File: config.mk
export PLATFORM = ihp-sg13g2
export DESIGN_NAME = pipe_adder
export DESIGN_NICKNAME = d
export VERILOG_FILES = /design/src/rtl/pipe_adder_pkg.sv /design/src/rtl/adder_slice.sv /design/src/rtl/pipe_adder.sv
export SDC_FILE = /design/constraint.sdc
export NUM_CORES = 1
export LEC_CHECK = 0
export BUFFER_PORTS_ARGS = -buffer_cell sg13g2_buf_2
export CORE_ASPECT_RATIO = 0.75
export CORE_MARGIN = 22
export CORE_UTILIZATION = 54
export DETAILED_ROUTE_END_ITERATION = 8
export GPL_TIMING_DRIVEN = 0
export PLACE_DENSITY = 0.88
export SETUP_SLACK_MARGIN = 0.05
export SKIP_LAST_GASP = 1
export SLEW_MARGIN = 5
export SYNTH_ARGS = -nofsm -noshare
export SYNTH_HDL_FRONTEND = slang
export SYNTH_HIERARCHICAL = 1
export SYNTH_SLANG_ARGS = --single-unit
export TNS_END_PERCENT = 20
File: constraint.sdc
create_clock -name clk -period 1.1 [get_ports clk]
set_input_delay 0.165 -clock clk [delete_from_list [all_inputs] [get_ports clk]]
set_output_delay 0.165 -clock clk [all_outputs]
set_load 0.01 [all_outputs]
File: src/rtl/pipe_adder_pkg.sv
// Shared elaboration-time helpers for the pipelined adder/subtractor.
package pipe_adder_pkg;

  function automatic int unsigned num_stages(input int unsigned width, input int unsigned chunk);
    return width / chunk;
  endfunction

  function automatic bit chunk_ok(input int unsigned width, input int unsigned chunk);
    return (chunk != 0) && (width >= chunk) && ((width % chunk) == 0);
  endfunction

endpackage

File: src/rtl/adder_slice.sv
// Combinational CHUNK-bit add with carry in/out; cmsb is the carry into the top bit.
module adder_slice #(
  parameter int unsigned CHUNK = 8
) (
  input  logic [CHUNK-1:0] a,
  input  logic [CHUNK-1:0] b,
  input  logic             ci,
  output logic [CHUNK-1:0] s,
  output logic             co,
  output logic             cmsb
);

  assign {co, s} = {1'b0, a} + {1'b0, b} + {{CHUNK{1'b0}}, ci};
  // Carry into the MSB recovered from the MSB sum bit: s = a ^ b ^ c_in.
  assign cmsb    = a[CHUNK-1] ^ b[CHUNK-1] ^ s[CHUNK-1];

endmodule

File: src/rtl/pipe_adder.sv
// Pipelined carry-chained adder/subtractor: one CHUNK-bit slice per stage,
// operand skew and result deskew carried inside the pipeline registers.
module pipe_adder
  import pipe_adder_pkg::*;
#(
  parameter int unsigned WIDTH = 32,
  parameter int unsigned CHUNK = 8
) (
  input  logic             clk,
  input  logic             rst,
  input  logic             ce,
  input  logic             in_valid,
  input  logic [WIDTH-1:0] a,
  input  logic [WIDTH-1:0] b,
  input  logic             cin,
  input  logic             sub,
  output logic [WIDTH-1:0] s,
  output logic             cout,
  output logic             ovf,
  output logic             out_valid
);

  localparam int unsigned N = num_stages(WIDTH, CHUNK);

  if (!chunk_ok(WIDTH, CHUNK)) begin : g_bad_cfg
    $error("pipe_adder: WIDTH must be a nonzero multiple of CHUNK");
  end

  // Index k holds the state registered by stage k (0 = operand capture).
  logic [WIDTH-1:0] a_r  [0:N];
  logic [WIDTH-1:0] bx_r [0:N];
  logic [WIDTH-1:0] s_r  [0:N];
  logic             c_r  [0:N];
  logic [CHUNK-1:0] sum_w [0:N-1];
  logic             co_w  [0:N-1];
  logic             cm_w  [0:N-1];
  logic [N:0]       v_r;
  logic             ovf_r;

  always_ff @(posedge clk) begin
    if (rst) begin
      a_r[0]  <= '0;
      bx_r[0] <= '0;
      s_r[0]  <= '0;
      c_r[0]  <= 1'b0;
      v_r     <= '0;
    end else if (ce) begin
      a_r[0]  <= a;
      bx_r[0] <= sub ? ~b : b;
      s_r[0]  <= '0;
      c_r[0]  <= cin ^ sub;
      v_r     <= {v_r[N-1:0], in_valid};
    end
  end

  for (genvar g = 0; g < N; g++) begin : g_stage
    adder_slice #(.CHUNK(CHUNK)) u_slice (
      .a    (a_r[g][g*CHUNK +: CHUNK]),
      .b    (bx_r[g][g*CHUNK +: CHUNK]),
      .ci   (c_r[g]),
      .s    (sum_w[g]),
      .co   (co_w[g]),
      .cmsb (cm_w[g])
    );

    always_ff @(posedge clk) begin
      if (rst) begin
        a_r[g+1]  <= '0;
        bx_r[g+1] <= '0;
        s_r[g+1]  <= '0;
        c_r[g+1]  <= 1'b0;
      end else if (ce) begin
        a_r[g+1]  <= a_r[g];
        bx_r[g+1] <= bx_r[g];
        // Lower slices ride along; this stage overwrites only its own slice.
        s_r[g+1]                   <= s_r[g];
        s_r[g+1][g*CHUNK +: CHUNK] <= sum_w[g];
        c_r[g+1]  <= co_w[g];
      end
    end
  end

  always_ff @(posedge clk) begin
    if (rst) begin
      ovf_r <= 1'b0;
    end else if (ce) begin
      ovf_r <= cm_w[N-1] ^ co_w[N-1];
    end
  end

  assign s         = s_r[N];
  assign cout      = c_r[N];
  assign ovf       = ovf_r;
  assign out_valid = v_r[N];

endmodule

==> impl_metrics.yaml, run 1 <==
pwr:
  power_leakage_uw: 1.06
  worst_ir_drop_vdd_mv: 22.1
  p_total_uw: 22100
  powerDensity_nw_per_um2: 762
yosys:
  synthDominantCellAreaShare_pct: 52.5
  post_synth_instance_area_um2: 23400
  synth-warning-count: 7
  synth.distinct_cells: 31
  yosys_register_bits: 251
  synth_area_per_cell_um2: 17.6
  yosysTopAreaCell: "sg13g2_dfrbpq_1"
  synth.area.top_cells: "sg13g2_dfrbpq_1 (53%), sg13g2_a21oi_1 (11%), sg13g2_nand2b_1 (8.6%)"
  synthCells: 1332
  seq_area_frac_synth_pct: 52.5
critical_path:
  cp_slowest_stage_delay_ps: 210
  crit_path_frequent_cell: "sg13g2_buf_1"
  timing.critical_path.required_ps: 1260
  worst-setup-path-type: "register to register"
  cp.arrival_ps: 1450
  cpLargestDelayFamily: "compound AO/OA/AOI/OAI gates"
  crit_path_start_kind: "register"
  crit_slowest_cell: "sg13g2_dfrbpq_2"
  timing.critical_path.cells: "a22oi_1 > buf_1 > nand3b_1 > nand2_2 > buf_1 > nor2_2 > a21o_1 > xnor2_1 > nand2_1 > a21oi_2"
  critical_path.endpoint_type: "register"
  critical_path.max_fanout: 7
  path_buf_inv: 2
die:
  die-width_um: 284
  start_util_pct: 54.9
  design.portCount: 105
  std_cell_rows: 47
  die_area_um2: 63800
  fp.coreArea_um2: 42600
  die_y_um: 224
  taps: 0
flow_run:
  maxCapViolations: 0
placement:
  place_hpwl_mm: 38.0
  portBuffers: 101
  place.gp.congestion: 0.504
finish:
  layout-drive-gt1-share_pct: 16.9
  antenna_cells: 0
  design.final.nets: 1919
  area_growth_pct: 23.8
global_routing:
  gr-usage-all-layers_pct: 9.93
  grt.overflow.total: 0
  first_global_vias: 10502
  global_route_wire_length_before_repair_mm: 74.4
  grt_start_max_net_pins: 9
  initial_antenna_violation_count: 0
timing:
  setup_viol: 40
  timing.final.crit_share_pct: 117
  final_hold_vio_count: 0
  fin_hold_ws_ps: 49.8
  drv_fanout: 0
  finClkSkew_ps: 5.14
  fin_crit_ps: 1280
  slew-limit-headroom_pct: 83.9
  timing.final.max_slew_violations: 0
  grt_setup_unrepaired: "yes"
  fin_ws_ps: -182
  max_freq_ghz: 0.780
  worst_slew_pin_slew_ps: 404
cts:
  clk_pin_slew_ps: 30
  clockBufferDepth: 3
  total_number_of_clock_tree_sinks: 251
  cts-buffers-inserted: 41
  tritoncts_clock_tree: "built"
  htreeDepth: 3
  clock-root-buffer: "sg13g2_buf_8"
  worst_skew_pair.late_latency_ps: 290
run_status:
  violations_in_the_final_reports: "setup timing"
  outcome: "complete, but fails checks"
detailed_routing:
  vias: 10342
  routed_via_density: 5.60
  drt_drc_violations_left: 0
  route.metal3.wl_mm: 21.1
  routed_wire_length_per_instance_um: 27.0
  first_pass_iters: 4
  detail_route.iter0.violations: 464
  postRouteAntennaNets: 0
  routed_wl_mm: 49.8
  wirelength_metal2_mm: 26.8
  metal4_wirelength_mm: 1.86
hold_path:
  hold_crit_path_type: "primary input to register"
[layer usage]
metal / vias up / global-route usage (%) / share of wire [%]
Metal5: - / 0 / 0.15
Metal4: 6 / 0.207 / 3.7
Metal3: 284 / 15.6 / 42
Metal2: 4662 / 24.9 / 54
Metal1: 5390 / - / -
[cells in the final DEF (no fill, tap or decap), drive strengths merged]
master	synthesis	layout
nand2	231	231
xnor2	82	82
and2	4	4
or3	2	2
a22oi	8	8
nor2b	3	3
o21ai	52	52
or2	7	7
nor2	26	26
nor4	2	2
xor2	15	15
nand3b	6	6
dfrbpq	251	251
inv	17	17
tiehi	1	251
nor3	11	11
nand2b	221	221
a21oi	282	282
nand3	8	8
and4	2	2
and3	1	1
buf	89	355
a21o	6	6
a221oi	5	5
[where the power goes]
| group | internal, uW | switching [uW] | total, uW |
|---|---|---|---|
| sequential | 12800 | 148 | 12900 |
| combinational | 738 | 779 | 1520 |
| clock | 4950 | 2710 | 7670 |
[cell families after synthesis]
kind of cell	Yosys count	share of synthesized area (%)
flip-flops	251	52.5
XOR/XNOR	97	6.02
AND/OR/NAND/NOR	524	18.6
AO/OA/AOI/OAI	353	14.0
buffers and inverters	106	8.75
other	1	0.0310
[worst min-delay path: cells and delay by family]
family                 cells  cell delay (ps)
AOI/OAI and AO/OA          1               50
buffers and inverters      1               60
and+or+nand+nor            1               40
[area by class of cell]
class / instances / area, um2
multi-input combinational: 974 / 9210
inverter: 17 / 98.0
timing repair buffer: 225 / 1850
sequential: 251 / 12400
clock buffer: 42 / 1710
buffer: 88 / 1940
fill: 1984 / 13700
tie: 251 / 1820
[state kept, by name (all words and copies together), names as in the netlist]
register / cells
v_r: 5
bx_r: 80
ovf: 1
a_r: 80
s_r: 80
c_r: 5
[path summary, 6_finish.rpt]
path	from	to	slack (ps)	depth (start not counted)
worst max register to register	bx_r[2][19]$_SDFFCE_PN0P_	s_r[3][23]$_SDFFCE_PN0P_	-180	10
worst max-delay path	bx_r[2][19]$_SDFFCE_PN0P_	s_r[3][23]$_SDFFCE_PN0P_	-180	10
worst min register to register	a_r[1][23]$_SDFFCE_PN0P_	a_r[2][23]$_SDFFCE_PN0P_	300	2
worst min-delay path	a[7]	a_r[0][7]$_SDFFCE_PN0P_	50	3
[through the flow]
step | utilization, % | instances | setup TNS (ps) | setup slack [ps] | instance area, um2
2_1_floorplan | - | 1582 | -162 | -83.5 | 25200
3_3_place_gp | 61.3 | 1683 | -1550 | -280 | 26100
3_5_place_dp | 62.8 | 1768 | -71920 | -605 | 26800
4_1_cts | 67.0 | 1818 | -3220 | -200 | 28600
5_1_grt | 68.0 | 1848 | -5300 | -251 | 29000
6_report | 68.0 | 1848 | -2870 | -182 | 29000
[repair_timing]
item / CTS / global route
hold endpoints to repair: 0 / 0
setup buffers: 8 / 31
resized for setup: 9 / 53
hold buffers: 0 / 0
endpoints found under the setup margin: 152 / 106
pin swaps: 6 / 48
[synth_stat cells]
| cell type | instances |
|---|---|
| sg13g2_a21oi_1 | 278 |
| sg13g2_dfrbpq_1 | 251 |
| sg13g2_nand2_1 | 231 |
| sg13g2_nand2b_1 | 221 |
| sg13g2_xnor2_1 | 82 |
| sg13g2_buf_8 | 56 |
| sg13g2_o21ai_1 | 52 |
| sg13g2_nor2_1 | 23 |
| sg13g2_inv_1 | 16 |
| sg13g2_xor2_1 | 15 |
| sg13g2_buf_4 | 14 |
| sg13g2_buf_2 | 12 |
| sg13g2_nor3_1 | 11 |
| sg13g2_a22oi_1 | 8 |
| sg13g2_nand3_1 | 8 |
| sg13g2_buf_16 | 7 |
| sg13g2_a21o_1 | 6 |
| sg13g2_nand3b_1 | 6 |
| sg13g2_a221oi_1 | 5 |
| sg13g2_a21oi_2 | 4 |
| sg13g2_and2_1 | 4 |
| sg13g2_or2_2 | 4 |
| sg13g2_nor2_2 | 3 |
| sg13g2_nor2b_1 | 3 |
| sg13g2_or2_1 | 3 |
| sg13g2_and4_1 | 2 |
| sg13g2_nor4_1 | 2 |
| sg13g2_or3_1 | 2 |
| sg13g2_and3_1 | 1 |
| sg13g2_inv_4 | 1 |
| sg13g2_tiehi | 1 |
No activity file was read; power rests on OpenSTA's default activity.
==> run 2, diff against run 1 <==
--- a/config.mk
+++ b/config.mk
@@ -5,13 +5,14 @@
 export SDC_FILE = /design/constraint.sdc
 export NUM_CORES = 1
 export LEC_CHECK = 0
+export ABC_AREA = 1
 export BUFFER_PORTS_ARGS = -buffer_cell sg13g2_buf_2
 export CORE_ASPECT_RATIO = 0.75
 export CORE_MARGIN = 22
 export CORE_UTILIZATION = 54
 export DETAILED_ROUTE_END_ITERATION = 8
 export GPL_TIMING_DRIVEN = 0
-export PLACE_DENSITY = 0.88
+export PLACE_DENSITY = 0.89
 export SETUP_SLACK_MARGIN = 0.05
 export SKIP_LAST_GASP = 1
 export SLEW_MARGIN = 5
==> run 2 against run 1 <==
Against the previous run:
- the flow still finishes with violations (setup timing)
- global-route usage is 0.65 points lower
- worst hold slack worse by 4.7 ps
- clock power is 0.7% lower
- sequential share of layout area is 2.3 points higher
- via count is 6.9% lower
- count of clock-buffer cells in the layout stayed put
- register-to-register slack worse by 170 ps
- final area is 5.4% lower
- combinational power is 22% lower
- maximum frequency is 12% lower
- die area is 4.8% lower
- utilization is 0.21 points lower
- critical endpoint is now c_r[4]$_SDFFCE_PN0P_
- largest power group unchanged
==> impl_metrics.yaml, run 2 <==
detailed_routing:
  routed_via_density: 5.16
  vias: 9633
  postRouteAntennaNets: 0
  routed_wl_mm: 43.3
  detail_route.iter0.violations: 532
  first_pass_iters: 7
  routed_wire_length_per_instance_um: 23.2
  drt_drc_violations_left: 0
timing:
  drv_fanout: 0
  setup_total_negative_slack_ps: -10950
  fin_hold_ws_ps: 45.1
  finClkSkew_ps: 6.17
  fin_crit_ps: 1450
  final_hold_vio_count: 0
  grt_setup_unrepaired: "yes"
  max_freq_ghz: 0.687
  timing.final.crit_share_pct: 132
  timing.final.max_slew_violations: 0
  worst_slew_pin_slew_ps: 416
  setup_viol: 90
  slew-limit-headroom_pct: 83.4
  fin_ws_ps: -355
cts:
  tritoncts_clock_tree: "built"
  htreeDepth: 3
  worst_skew_pair.late_latency_ps: 290
  clock-root-buffer: "sg13g2_buf_8"
  clk_pin_slew_ps: 20
  total_number_of_clock_tree_sinks: 251
  cts-buffers-inserted: 41
  clockBufferDepth: 3
finish:
  final_common_cell: "sg13g2_nand2_1"
  share_of_the_core_filled_with_cells_in_the_final_layout_pct: 67.7
  layout_top_registers: "a_r: 80 flops, bx_r: 80 flops, s_r: 80 flops"
  antenna_cells: 0
  num-fill-cells: 1882
  layout_common_cells: "sg13g2_nand2_1 (393), sg13g2_tiehi (251), sg13g2_dfrbpq_1 (238)"
  design.final.nets: 1938
  area_growth_pct: 24.4
  layout-drive-gt1-share_pct: 16.5
  final_design_area_no_fill_um2: 27400
critical_path:
  timing.rr.end: "c_r[4]$_SDFFCE_PN0P_"
  rrSetupSlack_ps: -350
  timing.critical_path.required_ps: 1250
  crit_path_start_kind: "register"
  critical_path.reg2reg.startpoint: "a_r[3][25]$_SDFFCE_PN0P_"
  critical_path.max_fanout: 3
  worst-setup-path-type: "register to register"
  critical_path.endpoint_type: "register"
  worst_reg_to_reg_path_cell_count: 14
  cp.arrival_ps: 1610
placement:
  postPlaceCellArea_um2: 25300
  portBuffers: 103
  place_hpwl_mm: 32.4
  place.gp.congestion: 0.531
global_routing:
  grt_start_max_net_pins: 9
  gr-usage-all-layers_pct: 9.28
  global_route_wire_length_before_repair_mm: 66.1
  grt.overflow.total: 0
  first_global_vias: 9695
  initial_antenna_violation_count: 0
flow_run:
  maxCapViolations: 0
die:
  start_util_pct: 54.5
  taps: 0
  std_cell_rows: 46
  die_area_um2: 60700
  die-width_um: 277
  design.portCount: 105
  die_y_um: 219
  fp.coreArea_um2: 40500
hold_path:
  hold_crit_path_type: "primary input to register"
  timing.hold.worst_path_depth: 3
  hold_end: "a_r[0][18]$_SDFFCE_PN0P_"
  min-delay-start: "a[18]"
yosys:
  yosysTopAreaCell: "sg13g2_dfrbpq_1"
  synth_common_cells: "sg13g2_nand2_1 (408), sg13g2_dfrbpq_1 (251), sg13g2_inv_1 (227)"
  seq_area_frac_synth_pct: 55.8
  synth.area.top_cells: "sg13g2_dfrbpq_1 (56%), sg13g2_nand2_1 (13%), sg13g2_o21ai_1 (9.1%)"
  post_synth_instance_area_um2: 22100
  synthCells: 1365
  synth_area_per_cell_um2: 16.2
  yosys_register_bits: 251
  synth.distinct_cells: 20
  synth-warning-count: 7
  synth.most_common_cell: "sg13g2_nand2_1"
  synthDominantCellAreaShare_pct: 55.8
  synth-main-ff-cell: "sg13g2_dfrbpq_1"
pwr:
  powerDensity_nw_per_um2: 790
  power_leakage_uw: 1.01
  worst_ir_drop_vdd_mv: 23.2
  p_total_uw: 21700
run_status:
  violations_in_the_final_reports: "setup timing"
  outcome: "complete, but fails checks"
[run 2: final cells by class]
cell class              instances  area (um2)  area share (%)
plain buffers                  63        1560            5.68
clock buffers                  42        1710            6.23
inverters                     233        1310            4.77
multi-input cells             817        6960            25.4
flip-flops and latches        251       12300            44.9
tie cells                     251        1820            6.64
repair buffers                210        1750            6.36
[run 2: critical path: stages, from the launching register on]
cell             delay (ps)
sg13g2_dfrbpq_1         220
sg13g2_xor2_1           160
sg13g2_nand2_1           90
sg13g2_nand2_2           50
sg13g2_nand2_2           50
sg13g2_nand2_2           40
sg13g2_nand2_2           50
sg13g2_nand2_2           40
sg13g2_nand2_2           50
sg13g2_nand3_1           60
sg13g2_nand3_1          130
sg13g2_a21oi_2          170
sg13g2_buf_2            120
sg13g2_inv_1             30
sg13g2_o21ai_1           80
[run 2: what timing repair did]
item	CTS	global route
setup endpoints to repair	153	92
gates resized for setup	12	26
pin swaps	23	17
hold buffers	0	0
setup buffers	47	14
gates cloned	0	0
[run 2: metal layers]
metal   global-route usage, %  wire length [um]  share of wire, %
Metal4                  0.192              1670               3.9
Metal3                   14.8             18800                43
Metal2                   23.0             22800                53
Metal5                      0                39             0.090
[run 2: kinds of logic after synthesis]
kind of cell           count (synthesis)  share of synthesized area, %
flip-flops                           251                          55.8
other                                  1                        0.0329
AND/OR/NAND/NOR                      545                          18.9
AO/OA/AOI/OAI                        223                          9.17
XOR/XNOR                              49                          3.23
buffers and inverters                296                          12.9
[run 2: worst max-delay path by stage]
stage	depth (start not counted)	startpoint	to
final	14	a_r[3][25]$_SDFFCE_PN0P_	c_r[4]$_SDFFCE_PN0P_
after global routing	19	a_r[3][24]$_SDFFCE_PN0P_	ovf$_SDFFE_PP0P_
after global placement	16	a_r[3][24]$_SDFFCE_PN0P_	ovf$_SDFFE_PP0P_
after floorplan	16	a_r[3][24]$_SDFFCE_PN0P_	ovf$_SDFFE_PP0P_
after detailed placement	9	rst	s_r[1][3]$_SDFFCE_PN0P_
after CTS	15	a_r[3][24]$_SDFFCE_PN0P_	c_r[4]$_SDFFCE_PN0P_
[run 2: report_power, final]
group / internal, uW / total (uW) / switching [uW]
sequential: 12700 / 12900 / 124
clock: 4950 / 7620 / 2660
combinational: 501 / 1190 / 689
[run 2: through the flow]
stage	cells	setup slack, ps
after floorplan	1615	-122
after global placement	1718	-343
after detailed placement	1779	-616
after CTS	1866	-310
after global routing	1867	-443
final	1867	-355
==> run 3, diff against run 2 <==
--- a/config.mk
+++ b/config.mk
@@ -9,15 +9,15 @@
 export BUFFER_PORTS_ARGS = -buffer_cell sg13g2_buf_2
 export CORE_ASPECT_RATIO = 0.75
 export CORE_MARGIN = 22
-export CORE_UTILIZATION = 54
+export CORE_UTILIZATION = 53
 export DETAILED_ROUTE_END_ITERATION = 8
 export GPL_TIMING_DRIVEN = 0
-export PLACE_DENSITY = 0.89
+export HOLD_SLACK_MARGIN = 0.1
+export PLACE_DENSITY = 0.88
 export SETUP_SLACK_MARGIN = 0.05
 export SKIP_LAST_GASP = 1
 export SLEW_MARGIN = 5
 export SYNTH_ARGS = -nofsm -noshare
 export SYNTH_HDL_FRONTEND = slang
-export SYNTH_HIERARCHICAL = 1
 export SYNTH_SLANG_ARGS = --single-unit
 export TNS_END_PERCENT = 20
==> run 3 against run 2 <==
Against the previous run:
- the flow still finishes with violations (setup timing)
- combinational power shrank 7%
- first-iteration DRC count up 3.6%
- global-route usage rose by 0.79 points
- via count fell by 1.4%
- synthesized cell count fell by 13%
- synthesized area down 9.3%
- non-clock buffer count up 56
- register-to-register slack got worse by 50 ps
- die area shrank 6.3%
==> impl_metrics.yaml, run 3 <==
detailed_routing:
  routed_wire_length_per_instance_um: 25.8
  drt_drc_violations_left: 0
  postRouteAntennaNets: 0
  vias: 9500
  wirelength_metal2_mm: 22.7
  route.metal3.wl_mm: 19.4
  detail_route.iter0.violations: 551
  routed_wl_mm: 44.9
  metal4_wirelength_mm: 2.84
  routed_via_density: 5.46
  first_pass_iters: 5
run_status:
  violations_in_the_final_reports: "setup timing"
  outcome: "complete, but fails checks"
timing:
  max_freq_ghz: 0.666
  timing.final.crit_share_pct: 137
  drv_fanout: 0
  finClkSkew_ps: 10.2
  fin_crit_ps: 1500
  grt_setup_unrepaired: "yes"
  setup_viol: 28
  slew-limit-headroom_pct: 88.9
  timing.final.max_slew_violations: 0
  final_hold_vio_count: 0
  fin_ws_ps: -402
  worst_slew_pin_slew_ps: 277
  setup_total_negative_slack_ps: -4640
critical_path:
  crit_slowest_cell: "sg13g2_dfrbpq_2"
  startpoint: "bx_r[3][24]$_SDFFCE_PN0P_"
  critical_path.reg2reg.startpoint: "bx_r[3][24]$_SDFFCE_PN0P_"
  crit_path_start_kind: "register"
  timing.critical_path.required_ps: 1270
  critical_path.endpoint_type: "register"
  cp_slowest_stage_delay_ps: 190
  critical_path.max_fanout: 4
  crit_path_frequent_cell: "sg13g2_nand2_2"
  worst-setup-path-type: "register to register"
  timing.critical_path.cells: "nor2_2 > o21ai_1 > nand2_2 > nand2_2 > nand2_2 > nand2_2 > nand2_2 > nand2_2 > nand2_2 > nand2_2 > nand2_2 > nand2_2 > nand2_2 > nand3_1 > nand3_1 > nand2_2"
  cp.arrival_ps: 1670
pwr:
  worst_ir_drop_vdd_mv: 17.1
  power.sequential.fraction_pct: 59.7
  intPower_uw: 18100
  power.switching_uw: 3410
  p_sw_share_pct: 15.8
  power_leakage_uw: 0.878
  comb_power_share_pct: 5.2
  powerDensity_nw_per_um2: 814
  power.clock.fraction_pct: 35.2
yosys:
  synth.distinct_cells: 19
  seq_area_frac_synth_pct: 61.5
  yosys_register_bits: 251
  synth-main-ff-cell: "sg13g2_dfrbpq_1"
  synth_common_cells: "sg13g2_o21ai_1 (287), sg13g2_nand2_1 (257), sg13g2_dfrbpq_1 (251)"
  yosysTopAreaCell: "sg13g2_dfrbpq_1"
  synth-warning-count: 1
  synth.most_common_cell: "sg13g2_o21ai_1"
  synth.area.top_cells: "sg13g2_dfrbpq_1 (61%), sg13g2_o21ai_1 (13%), sg13g2_nand2_1 (9.3%)"
  synth_area_per_cell_um2: 16.9
  post_synth_instance_area_um2: 20000
  synthCells: 1182
  synthDominantCellAreaShare_pct: 61.5
die:
  std_cell_rows: 44
  start_util_pct: 53.6
  taps: 0
  fp.coreArea_um2: 37300
  die-width_um: 268
  die_y_um: 212
  die_area_um2: 56900
  design.portCount: 105
finish:
  design.final.nets: 1811
  layout_top_registers: "a_r: 80 flops, bx_r: 80 flops, s_r: 80 flops"
  layout-drive-gt1-share_pct: 15.4
  final_common_cell: "sg13g2_o21ai_1"
  area_growth_pct: 32.3
  final_design_area_no_fill_um2: 26500
  num-fill-cells: 1586
  antenna_cells: 0
  layout_common_cells: "sg13g2_o21ai_1 (287), sg13g2_nand2_1 (254), sg13g2_tiehi (251)"
  share_of_the_core_filled_with_cells_in_the_final_layout_pct: 71.0
placement:
  postPlaceCellArea_um2: 23200
  portBuffers: 103
  place_hpwl_mm: 32.9
  place.gp.congestion: 0.536
global_routing:
  global_route.peak_usage_layer: "Metal2"
  grt_start_max_net_pins: 9
  globalRoutemetal3Util_pct: 16.0
  grtUsagemetal2_pct: 24.5
  first_global_vias: 9330
  grt.overflow.total: 0
  gr-usage-all-layers_pct: 10.1
  initial_antenna_violation_count: 0
  global_route_wire_length_before_repair_mm: 66.3
  grt.metal4_usage_pct: 0.815
cts:
  tritoncts_clock_tree: "built"
  worst_skew_pair.late_latency_ps: 290
  total_number_of_clock_tree_sinks: 251
  clock-root-buffer: "sg13g2_buf_8"
  clk_pin_slew_ps: 20
  htreeDepth: 3
  clockBufferDepth: 3
  cts-buffers-inserted: 41
hold_path:
  min-delay-start: "b[27]"
  hold_crit_path_type: "primary input to register"
flow_run:
  maxCapViolations: 0
run 3: final timing paths:
path / to / slack, ps / cells after the start
setup reg to reg: ovf$_SDFFE_PP0P_ / -400 / 16
setup / recovery: ovf$_SDFFE_PP0P_ / -400 / 16
hold reg to reg: s_r[1][5]$_SDFFCE_PN0P_ / 290 / 2
hold / removal: bx_r[0][27]$_SDFFCE_PN0P_ / 120 / 3
run 3: power groups by stage:
stage / logic, uW / registers [uW] / clock network (uW)
final: 1110 / 12900 / 7580
after global routing: 1230 / 12900 / 7920
after CTS: 1040 / 12800 / 7600
after detailed placement: 866 / 12900 / 0
after global placement: 771 / 12900 / 0
after floorplan: 518 / 12900 / 0
run 3: per-stage QoR:
step	instances	total power, uW	worst slack [ps]	hold slack, ps
6_report	1740	21500	-402	123
5_1_grt	1740	22000	-571	105
4_1_cts	1714	21500	-309	101
3_5_place_dp	1597	13800	-866	279
3_3_place_gp	1535	13700	-423	272
2_1_floorplan	1432	13400	-85.9	264
run 3: area by class of cell:
class / instances / area [um2] / area share (%)
tie: 251 / 1820 / 6.89
buffer: 63 / 490 / 1.85
inverter: 149 / 818 / 3.09
clock buffer: 42 / 1710 / 6.46
sequential: 251 / 12300 / 46.6
multi-input combinational: 718 / 6450 / 24.4
timing repair buffer: 266 / 2850 / 10.8
run 3: logic make-up after synthesis:
logic type	after synthesis	synth area share, %
xor gates and xnor gates	31	2.25
other	1	0.0363
and+or+nand+nor	345	13.7
DFF	251	61.5
buffers and inverters	212	6.40
AOI/OAI and AO/OA	342	16.1
run 3: metal layers:
metal	part of all wire, %	up-vias
Metal1	-	4860
Metal2	50	4284
Metal3	43	354
Metal4	6.3	2
Metal5	0.047	-
run 3: worst max-delay path, delay by kind of cell, from the launching register on:
family	cells	cell delay, ps
AOI/OAI and AO/OA	1	190
DFF	1	190
and+or+nand+nor	15	980
run 3: what timing repair did:
action	CTS	global route
gates resized for setup	46	38
endpoints found under the setup margin	215	189
hold buffers	56	0
pin swaps	3	23
hold endpoints to repair	56	0
setup buffers	19	36
